### config.mk
export PLATFORM = asap7
export DESIGN_NAME = gpi_1_event_ctrl
export DESIGN_NICKNAME = d
export VERILOG_FILES = /design/src/rtl/gpi_ctrl_pkg.sv /design/src/rtl/gpi_debounce_bit.sv /design/src/rtl/gpi_1_event_ctrl.sv
export SDC_FILE = /design/constraint.sdc
export NUM_CORES = 1
export LEC_CHECK = 0
export ABC_AREA = 0
export BUFFER_PORTS_ARGS = -buffer_cell BUFx2_ASAP7_75t_R
export CELL_PAD_IN_SITES_DETAIL_PLACEMENT = 0
export CELL_PAD_IN_SITES_GLOBAL_PLACEMENT = 1
export CORE_ASPECT_RATIO = 1.75
export CORE_UTILIZATION = 40
export CORNER = BC
export CTS_BUF_LIST = BUFx8_ASAP7_75t_R
export CTS_CLUSTER_SIZE = 30
export DETAILED_ROUTE_END_ITERATION = 12
export PLACE_DENSITY_LB_ADDON = 0.1
export SLEW_MARGIN = 20
export SYNTH_ARGS = -nofsm -noshare
export SYNTH_HDL_FRONTEND = slang
export SYNTH_SLANG_ARGS = --single-unit
export TNS_END_PERCENT = 10
### constraint.sdc
# times in ps, capacitances in fF
create_clock -name clk -period 250 [get_ports clk]
set_input_delay 37.5 -clock clk [delete_from_list [all_inputs] [get_ports clk]]
set_output_delay 37.5 -clock clk [all_outputs]
set_load 2 [all_outputs]
### src/rtl/gpi_ctrl_pkg.sv
// Shared GPI bank definitions: bit positions, widths and default edge-enable masks.
package gpi_ctrl_pkg;

    localparam int GPI_1_NUM_BITS = 10;

    typedef logic [GPI_1_NUM_BITS-1:0] gpi_1_vec_t;

    typedef enum logic [3:0] {
        GPI_1_RSMRST_N       = 4'd0,
        GPI_1_BMC_SRST_N     = 4'd1,
        GPI_1_ME_PFR_1       = 4'd2,
        GPI_1_ME_PFR_2       = 4'd3,
        GPI_1_PLTRST_REARM   = 4'd4,
        GPI_1_BMC_SPI_IBB    = 4'd5,
        GPI_1_FORCE_RECOVERY = 4'd6,
        GPI_1_HPFR_IN        = 4'd7,
        GPI_1_HPFR_LEGACY    = 4'd8,
        GPI_1_HPFR_ACTIVE    = 4'd9
    } gpi_1_bit_e;

    function automatic gpi_1_vec_t gpi_1_bit(gpi_1_bit_e pos);
        gpi_1_vec_t v;
        v = '0;
        v[pos] = 1'b1;
        return v;
    endfunction

    // The two reset lines are active-low, so their idle level is high.
    localparam gpi_1_vec_t GPI_1_STABLE_RST_VAL =
        gpi_1_bit(GPI_1_RSMRST_N) | gpi_1_bit(GPI_1_BMC_SRST_N);

    // Active-low resets report on assertion (fall); the rest report on assertion (rise).
    localparam gpi_1_vec_t GPI_1_FALL_EN_DEFAULT = GPI_1_STABLE_RST_VAL;
    localparam gpi_1_vec_t GPI_1_RISE_EN_DEFAULT = ~GPI_1_STABLE_RST_VAL;

endpackage

### src/rtl/gpi_debounce_bit.sv
// One GPI bit: two-flop synchronizer, stability counter and debounced level flop.
module gpi_debounce_bit #(
    parameter int   DEBOUNCE_CYCLES = 4,
    parameter logic RST_VAL         = 1'b0
) (
    input  logic clk,
    input  logic resetn,
    input  logic raw,
    output logic stable,
    output logic upd
);

    localparam int CW = $clog2(DEBOUNCE_CYCLES + 1);
    localparam logic [CW-1:0] CNT_LAST = CW'(DEBOUNCE_CYCLES - 1);

    logic          sync_1;
    logic          sync_2;
    logic [CW-1:0] cnt;
    logic          mismatch;

    // Sync flops reset to the stable reset level so leaving reset never looks like an edge.
    always_ff @(posedge clk or negedge resetn) begin
        if (!resetn) begin
            sync_1 <= RST_VAL;
            sync_2 <= RST_VAL;
        end else begin
            sync_1 <= raw;
            sync_2 <= sync_1;
        end
    end

    assign mismatch = (sync_2 != stable);
    assign upd      = mismatch && (cnt == CNT_LAST);

    always_ff @(posedge clk or negedge resetn) begin
        if (!resetn) begin
            stable <= RST_VAL;
            cnt    <= '0;
        end else if (upd) begin
            stable <= sync_2;
            cnt    <= '0;
        end else if (mismatch) begin
            if (cnt != {CW{1'b1}}) begin
                cnt <= cnt + 1'b1;
            end
        end else begin
            cnt <= '0;
        end
    end

endmodule

### src/rtl/gpi_1_event_ctrl.sv
// GPI_1 bank conditioning: per-bit debounce, sticky edge events, W1C clear and masked irq.
module gpi_1_event_ctrl
    import gpi_ctrl_pkg::*;
#(
    parameter int                 NUM_GPI         = GPI_1_NUM_BITS,
    parameter int                 DEBOUNCE_CYCLES = 4,
    parameter logic [NUM_GPI-1:0] STABLE_RST_VAL  = GPI_1_STABLE_RST_VAL
) (
    input  logic               clk,
    input  logic               resetn,
    input  logic [NUM_GPI-1:0] gpi_raw,
    input  logic [NUM_GPI-1:0] rise_en,
    input  logic [NUM_GPI-1:0] fall_en,
    input  logic [NUM_GPI-1:0] irq_mask,
    input  logic               clr_valid,
    input  logic [NUM_GPI-1:0] clr_mask,
    output logic               clr_ready,
    output logic [NUM_GPI-1:0] gpi_stable,
    output logic [NUM_GPI-1:0] gpi_event,
    output logic               irq
);

    logic [NUM_GPI-1:0] upd;
    logic [NUM_GPI-1:0] set_vec;
    logic [NUM_GPI-1:0] clr_vec;
    logic [NUM_GPI-1:0] event_nxt;

    for (genvar g = 0; g < NUM_GPI; g++) begin : g_bit
        gpi_debounce_bit #(
            .DEBOUNCE_CYCLES (DEBOUNCE_CYCLES),
            .RST_VAL         (STABLE_RST_VAL[g])
        ) u_db (
            .clk    (clk),
            .resetn (resetn),
            .raw    (gpi_raw[g]),
            .stable (gpi_stable[g]),
            .upd    (upd[g])
        );
    end

    // An update always flips the level, so the old stable value gives the direction.
    // Set is OR-ed in after the clear so a same-edge collision keeps the event.
    always_comb begin
        clr_vec   = clr_valid ? clr_mask : '0;
        set_vec   = (upd & ~gpi_stable & rise_en) | (upd & gpi_stable & fall_en);
        event_nxt = (gpi_event & ~clr_vec) | set_vec;
    end

    always_ff @(posedge clk or negedge resetn) begin
        if (!resetn) begin
            gpi_event <= '0;
            clr_ready <= 1'b0;
            irq       <= 1'b0;
        end else begin
            gpi_event <= event_nxt;
            clr_ready <= clr_valid;
            irq       <= |(gpi_event & irq_mask);
        end
    end

endmodule

# ---- After elaboration in Yosys (flattened, before gate mapping)
# Cells that the tools add are included.
dict set report classes {
  n_addsub 10
  n_eq_ne 40
  bitwise 10
  n_reduce_logical 11
  mux 31
}
# op n
set op_table {}
lappend op_table {{2-to-1 mux 3 bit} 30}
lappend op_table {{AND 10 bit} 6}
lappend op_table {{adder 3 x 1 -> 3 bit, second input constant} 10}
lappend op_table {{equality test 3 x 2 -> 1 bit, second input constant} 10}
lappend op_table {{inequality test 3 x 2 -> 1 bit, second input constant} 10}
lappend op_table {{inequality test 3 bit, second input constant} 10}
lappend op_table {{inverter 10 bit} 2}
lappend op_table {{bitwise OR 10 bit} 2}
lappend op_table {{logical AND 1 bit} 10}
lappend op_table {{2-to-1 mux 10 bit} 1}
lappend op_table {{inequality test 1 bit} 10}
lappend op_table {{OR reduction 10 bit} 1}
dict set report word_totals {
  word_cells 145
  ff_bits 72
  in_bits 53
}

# ---- Depth between registers and ports, before layout
# Gate-level depths: netlist of run 1.
dict set report logic_depth {
  ltp_word 6
  mapped_depth 4
  mapped_depth_nobuf 4
}

# ---- Cells and area by module
# A second synthesis of run 1 with hierarchy kept.
dict set report hier_totals {
  cells_unflattened 292
  area_unflattened_um2 45.635
}
# module area_per_inst_um2 instances cells_each
set modules_own_cells {}
lappend modules_own_cells {gpi_debounce_bit 3.528 10 21}
lappend modules_own_cells {gpi_1_event_ctrl 10.352 1 82}

# ---- Worst setup path after synthesis of run 1
# OpenSTA, ideal clock, no wires.
dict set report synth_path {
  path_kind {register to register}
  from {register g_bit[0].u_db.cnt[2]}
  to {register g_bit[0].u_db.stable}
  n_path_buf 0
  slack_ps 129.5
  t_arrival_ps 105.8
  t_required_ps 235.3
  setup_ps 14.7
  stages_incl_launch_ff 5
  path_cell_list {DFFASRHQNx1 -> INVx1 -> OR3x1 -> NAND2x1 -> OA21x2}
}
dict set report synth_between {
  elab_chain_cells 2
}
# element line_no
set synth_rtl {}
lappend synth_rtl {{start, declared} gpi_debounce_bit.sv:18} ;# logic [CW-1:0] cnt;
lappend synth_rtl {{start signal, assigned} gpi_debounce_bit.sv:44} ;# cnt <= cnt + 1'b1;
lappend synth_rtl {{equality test 3 x 2 -> 1 bit} gpi_debounce_bit.sv:33} ;# assign upd = mismatch && (cnt == CNT_LAST);
lappend synth_rtl {{logical AND 1 bit} gpi_debounce_bit.sv:33}
lappend synth_rtl {{end signal, assigned} gpi_debounce_bit.sv:40} ;# stable <= sync_2;
lappend synth_rtl {{end, declared} gpi_debounce_bit.sv:9} ;# output logic stable,
# Every way passes these cells.
# A chain may end at the register's enable or synchronous reset.

# ---- Final worst setup path of run 1
dict set report layout_path {
  from {register g_bit[1].u_db.stable}
  to {output gpi_stable[1]}
}
# element line_no
set layout_rtl {}
lappend layout_rtl {{start, declared} gpi_debounce_bit.sv:9}
lappend layout_rtl {{start signal, assigned} gpi_debounce_bit.sv:40}
lappend layout_rtl {{end, declared} gpi_1_event_ctrl.sv:18} ;# output logic [NUM_GPI-1:0] gpi_stable,
# No word-level cell between the ends.

==> flow_summary.ini, run 1 <==
[synth]
yosysMostFrequentCell = DFFASRHQNx1
synth-seq-area-share_pct = 60.8
synthesis.area_um2 = 44.9
synth.area.top_cells = DFFASRHQNx1, AND3x1, OA21x2
synth_warnings = 1
yosysTopAreaCellShare_pct = 60.8
yosysTopAreaCell = DFFASRHQNx1
avgSynthCellArea_um2 = 0.159
synth.distinct_cells = 16
async_flop_share_pct = 100
syn_inst = 282
synth_commonest_cells = DFFASRHQNx1, INVx1, AND3x1
synth_ff_type = DFFASRHQNx1
ys_seq_elements = 72

[cts]
htree_levels = 3
cts_resized = 0
cts_root_buf = BUFx8
clkTransAtPathRegs_ps = 12
cts_sinks = 72
cts_tree = built
cts_buffers = 9
clock_path_buffers = 2
insertion_delay_ps = 40

[grt]
grt_overflow_total = 0
track_usage_pct = 6.36
grt_pass1_vias = 2891
grt_pass1_wl_um = 1290
grt_max_degree = 40

[pwr]
p_leak_nw = 25.3
p_per_area_nw_per_um2 = 25600
ir_worst_vdd_mv = 4.97
power_w = 0.00150

[die]
io_pins = 75
start_util_pct = 41.1
die_area_um2 = 160
core_um2 = 109
rows = 51
die_w_um = 10.0
die_h_um = 16.0

[worst_setup_path]
crit_path_start_kind = register
rrSetupSlack_ps = 123
endpoint_kind = output pin
path_class = reg -> out
worstPathRequired_ps = 213
slowest_stage = DFFASRHQNx1
crit_buf_inv = 2
worstPathCellList = INVx1 > BUFx2
critPathArrivalTime_ps = 123
critPathMaxStageDelay_ps = 52
crit_cells = 2
cp_max_fo = 4
r2r_cells = 4
cpLargestDelayFamily = flip-flops

[sta]
finalCritPeriodShare_pct = 64.3
fmax_mhz = 6220
worst_clock_skew_ps = 2.35
rsz0062_at_grt = no
finalSetupTns_ps = 0
finalHoldViolCount = 0
setup_viol = 0
period_needed_ps = 161
max_slew_margin_pct = 61.1
worst_pin_slew_ps = 124
drv_slew = 0

[hold_path]
whs_path_depth = 2
hp-class = in -> reg

[route]
drt_iter0_drc = 47
post_drt_wl_per_cell_um = 1.44
vias = 2817
postRouteAntennaNets = 0
first_pass_iters = 3
via_per_inst = 5.19
drc = 0
wl_um = 782

[placement]
dp_hpwl_um = 608
gp_congestion = 0.558
port_buffers = 74

[final_layout]
nNetsFinal = 491
drive_gt1_share_pct = 33.1
n_antenna_cell = 0
synthToLayoutAreaGrowth_pct = 30.6

[run]
maxCapViolCount = 0

[run_status]
status = finished, final reports clean
## through the flow
stage	area (um2)	setup slack (ps)	utilization, %	std cells	hold slack (ps)
4_1_cts	58.6	87.8	53.6	543	6.88
6_report	58.6	89.2	53.6	543	7.42
5_1_grt	58.6	82.9	53.6	543	5.95
2_1_floorplan	48.0	130	-	353	11.7
3_5_place_dp	55.7	117	51.0	519	31.1
3_3_place_gp	55.7	119	51.0	519	31.0
## state kept, by name, indices dropped and copies added, names as in the netlist
signal and cells:
clr_ready 1, g_bit.u_db.stable 10, irq 1, g_bit.u_db.sync_1 10, gpi_event 10, g_bit.u_db.cnt 30, g_bit.u_db.sync_2 10
## final timing paths
| kind | startpoint | to |
|---|---|---|
| min in group asynchronous | resetn | g_bit[2].u_db.sync_1 |
| max in group asynchronous | resetn | g_bit[4].u_db.cnt[0] |
| worst max-delay path | g_bit[1].u_db.stable | gpi_stable[1] |
| worst min register to register | g_bit[9].u_db.sync_1 | g_bit[9].u_db.sync_2 |
| worst min-delay path | gpi_raw[4] | g_bit[4].u_db.sync_1 |
| worst max register to register | g_bit[2].u_db.cnt[2] | g_bit[2].u_db.stable |
## placed cells by master (no fill, tap or decap), types with 9 or more instances in the layout
| cell | Yosys | final |
|---|---|---|
| BUFx2 | 11 | 84 |
| OAI21x1 | 10 | 10 |
| DFFASRHQNx1 | 72 | 72 |
| AND3x1 | 30 | 30 |
| INVx2 | 9 | 9 |
| INVx1 | 43 | 45 |
| XOR2x2 | 10 | 10 |
| BUFx8 | 0 | 12 |
| AO21x1 | 10 | 10 |
| TIEHIx1 | 1 | 72 |
| NOR2x1 | 20 | 20 |
| OA21x2 | 20 | 20 |
| OR3x1 | 10 | 10 |
| NAND2x1 | 20 | 20 |
| AND2x2 | 10 | 10 |
## power breakdown
part	total, W	internal, W	switching, W	leakage [nW]
Sequential	0.000630	0.000513	0.000118	8.08
Clock	0.000363	0.000218	0.000146	1.86
Combinational	0.000504	0.000282	0.000222	15.4
Total	0.00150	0.00101	0.000486	25.3
## layout make-up
type                    instances  area [um2]
inverters                      52        2.41
repair buffers                 85        6.27
multi-input cells             146        14.3
clock buffers                  12        2.10
clock inverters                 2      0.0875
well taps                     102        2.97
flip-flops and latches         72        27.3
fillers                       607        50.7
tie cells                      72        3.15
## logic make-up after synthesis
logic type / synth area share [%]
DFF: 60.8
AOI/OAI and AO/OA: 10.6
xor gates and xnor gates: 3.57
buffers and inverters: 7.15
and+or+nand+nor: 17.8
other: 0.0975
## repair_timing
action | 4_1_cts | 5_1_grt
endpoints found under the setup margin | 0 | 0
setup buffers | 0 | 0
hold buffers | 10 | 0
endpoints found under the hold margin | 10 | 0
## layer usage
metal | global-route usage [%] | wire (um) | part of all wire (%) | up-vias
M1 | - | - | - | 1116
M2 | 12.0 | 272 | 35 | 1541
M3 | 13.1 | 405 | 52 | 114
M4 | 2.56 | 52 | 6.6 | 46
M5 | 3.51 | 52 | 6.6 | 0
M6 | 0 | 0 | 0 | 0
M7 | 0 | 0 | 0 | -
Power figures use the tool's default switching activity.
==> run 2: changes to the inputs <==
==> constraint.sdc (replaced) <==
# times in ps, capacitances in fF
create_clock -name clk -period 150 [get_ports clk]
set_input_delay 22.5 -clock clk [delete_from_list [all_inputs] [get_ports clk]]
set_output_delay 22.5 -clock clk [all_outputs]
set_load 2 [all_outputs]
==> flow_summary.ini, run 2 (same netlist as run 1, synthesis figures left out) <==
[final_layout]
final_common_cell = BUFx2
drive_gt1_share_pct = 37.9
synthToLayoutAreaGrowth_pct = 36.1
n_fill_cell = 614
n_antenna_cell = 0
nNetsFinal = 520
final_cell_mix = BUFx2, DFFASRHQNx1, TIEHIx1
largest_reg_flops = 30
top_register = g_bit.u_db.cnt

[sta]
finalCritPeriodShare_pct = 97.5
worst_clock_skew_ps = 2.97
setup_slack_ps = 3.68
period_needed_ps = 146
finalHoldViolCount = 0
setup_viol = 0
rsz0062_at_grt = yes
drv_slew = 0
worst_pin_slew_ps = 56.1
fmax_mhz = 6830
holdWs_ps = 3.22
max_slew_margin_pct = 82.5

[hold_path]
hp-class = in -> reg

[cts]
cts_root_buf = BUFx8
cts_tree = built
clock_path_buffers = 2
cts_buffers = 9
clkTransAtPathRegs_ps = 13
insertion_delay_ps = 41
htree_levels = 3
cts_sinks = 72

[placement]
dp_hpwl_um = 619
port_buffers = 74
pre_cts_ws_ps = 24.8
gp_congestion = 0.563

[route]
vias = 2965
via_per_inst = 5.17
post_drt_wl_per_cell_um = 1.37
drc = 0
drt_iter0_drc = 45
postRouteAntennaNets = 0
wl_um = 786
first_pass_iters = 4

[run_status]
status = finished, final reports clean

[die]
die_area_um2 = 160
core_um2 = 109
start_util_pct = 41.1
die_w_um = 10.0
die_h_um = 16.0
rows = 51
io_pins = 75

[worst_setup_path]
critPathArrivalTime_ps = 124
worstPathRequired_ps = 128
path_class = reg -> out
crit_path_start_kind = register
rrSetupSlack_ps = 21
r2r_cells = 3
worstSetupEndpoint = gpi_stable[0]
endpoint_kind = output pin
crit_start = g_bit[0].u_db.stable
cp_max_fo = 4
worstReg2RegStart = g_bit[4].u_db.stable
r2r_end = g_bit[4].u_db.cnt[1]

[grt]
grt_pass1_vias = 3088
grt_max_degree = 26
grt_overflow_total = 0
grt_pass1_wl_um = 1320
track_usage_pct = 6.43

[run]
maxCapViolCount = 0

[pwr]
ir_worst_vdd_mv = 8.28
p_leak_nw = 27.0
p_per_area_nw_per_um2 = 42200
==> run 2: cell types whose count changed in the layout (fill, tap and decap cells not counted) <==
cell	previous run	this run
BUFx2	84	100
BUFx3	0	14
BUFx6f	1	0
INVx1	45	43
INVx3	0	2
INVx4	0	2
==> run 2: final cells by class <==
class | instances | area (um2) | share of cell area [%]
inverters | 52 | 2.41 | 3.94
flip-flops and latches | 72 | 27.3 | 44.7
clock inverters | 4 | 0.321 | 0.525
multi-input cells | 146 | 14.3 | 23.5
repair buffers | 114 | 8.51 | 13.9
clock buffers | 12 | 2.10 | 3.44
tie cells | 72 | 3.15 | 5.16
well taps | 102 | 2.97 | 4.87
==> run 2: stage by stage <==
step / total power, W / instance area [um2] / TNS [ps] / cells / util [%]
after global routing: 0.00267 / 61.1 / -1.12 / 574 / 55.9
after global placement: 0.00190 / 55.9 / 0 / 522 / 51.1
after floorplan: 0.00175 / 48.0 / 0 / 353 / -
after CTS: 0.00257 / 60.8 / 0 / 572 / 55.6
final: 0.00258 / 61.1 / 0 / 574 / 55.9
after detailed placement: 0.00191 / 55.9 / 0 / 522 / 51.1
==> run 2: how the worst min path moves through the flow <==
| stage | from | endpoint | cells past startpoint |
|---|---|---|---|
| 2_1_floorplan | resetn | g_bit[0].u_db.stable | 0 |
| 3_3_place_gp | gpi_raw[4] | g_bit[4].u_db.sync_1 | 1 |
| 3_5_place_dp | gpi_raw[4] | g_bit[4].u_db.sync_1 | 1 |
| 4_1_cts | gpi_raw[4] | g_bit[4].u_db.sync_1 | 3 |
| 5_1_grt | gpi_raw[5] | g_bit[5].u_db.sync_1 | 3 |
| 6_report | gpi_raw[7] | g_bit[7].u_db.sync_1 | 3 |
==> run 2: worst max-delay path: stages (launching register included) <==
cell and delay [ps]:
DFFASRHQNx1 52, INVx1 14, BUFx3 16
==> run 2: per-layer routing <==
layer | global-route usage [%] | wire [um]
M7 | 0 | 0
M6 | 0 | 0
M5 | 3.51 | 49
M4 | 2.33 | 58
M3 | 13.1 | 395
M2 | 12.6 | 282
==> run 2: report_power, final <==
group | switching [W] | total [W] | internal (W)
clock | 0.000269 | 0.000643 | 0.000374
combinational | 0.000381 | 0.000891 | 0.000509
sequential | 0.000192 | 0.00105 | 0.000853
total | 0.000843 | 0.00258 | 0.00174
==> run 2: timing repair <==
action | 4_1_cts | 5_1_grt
endpoints found under the hold margin | 31 | 0
resized for setup | 0 | 8
setup endpoints to repair | 0 | 9
setup buffers | 0 | 2
hold buffers | 34 | 0
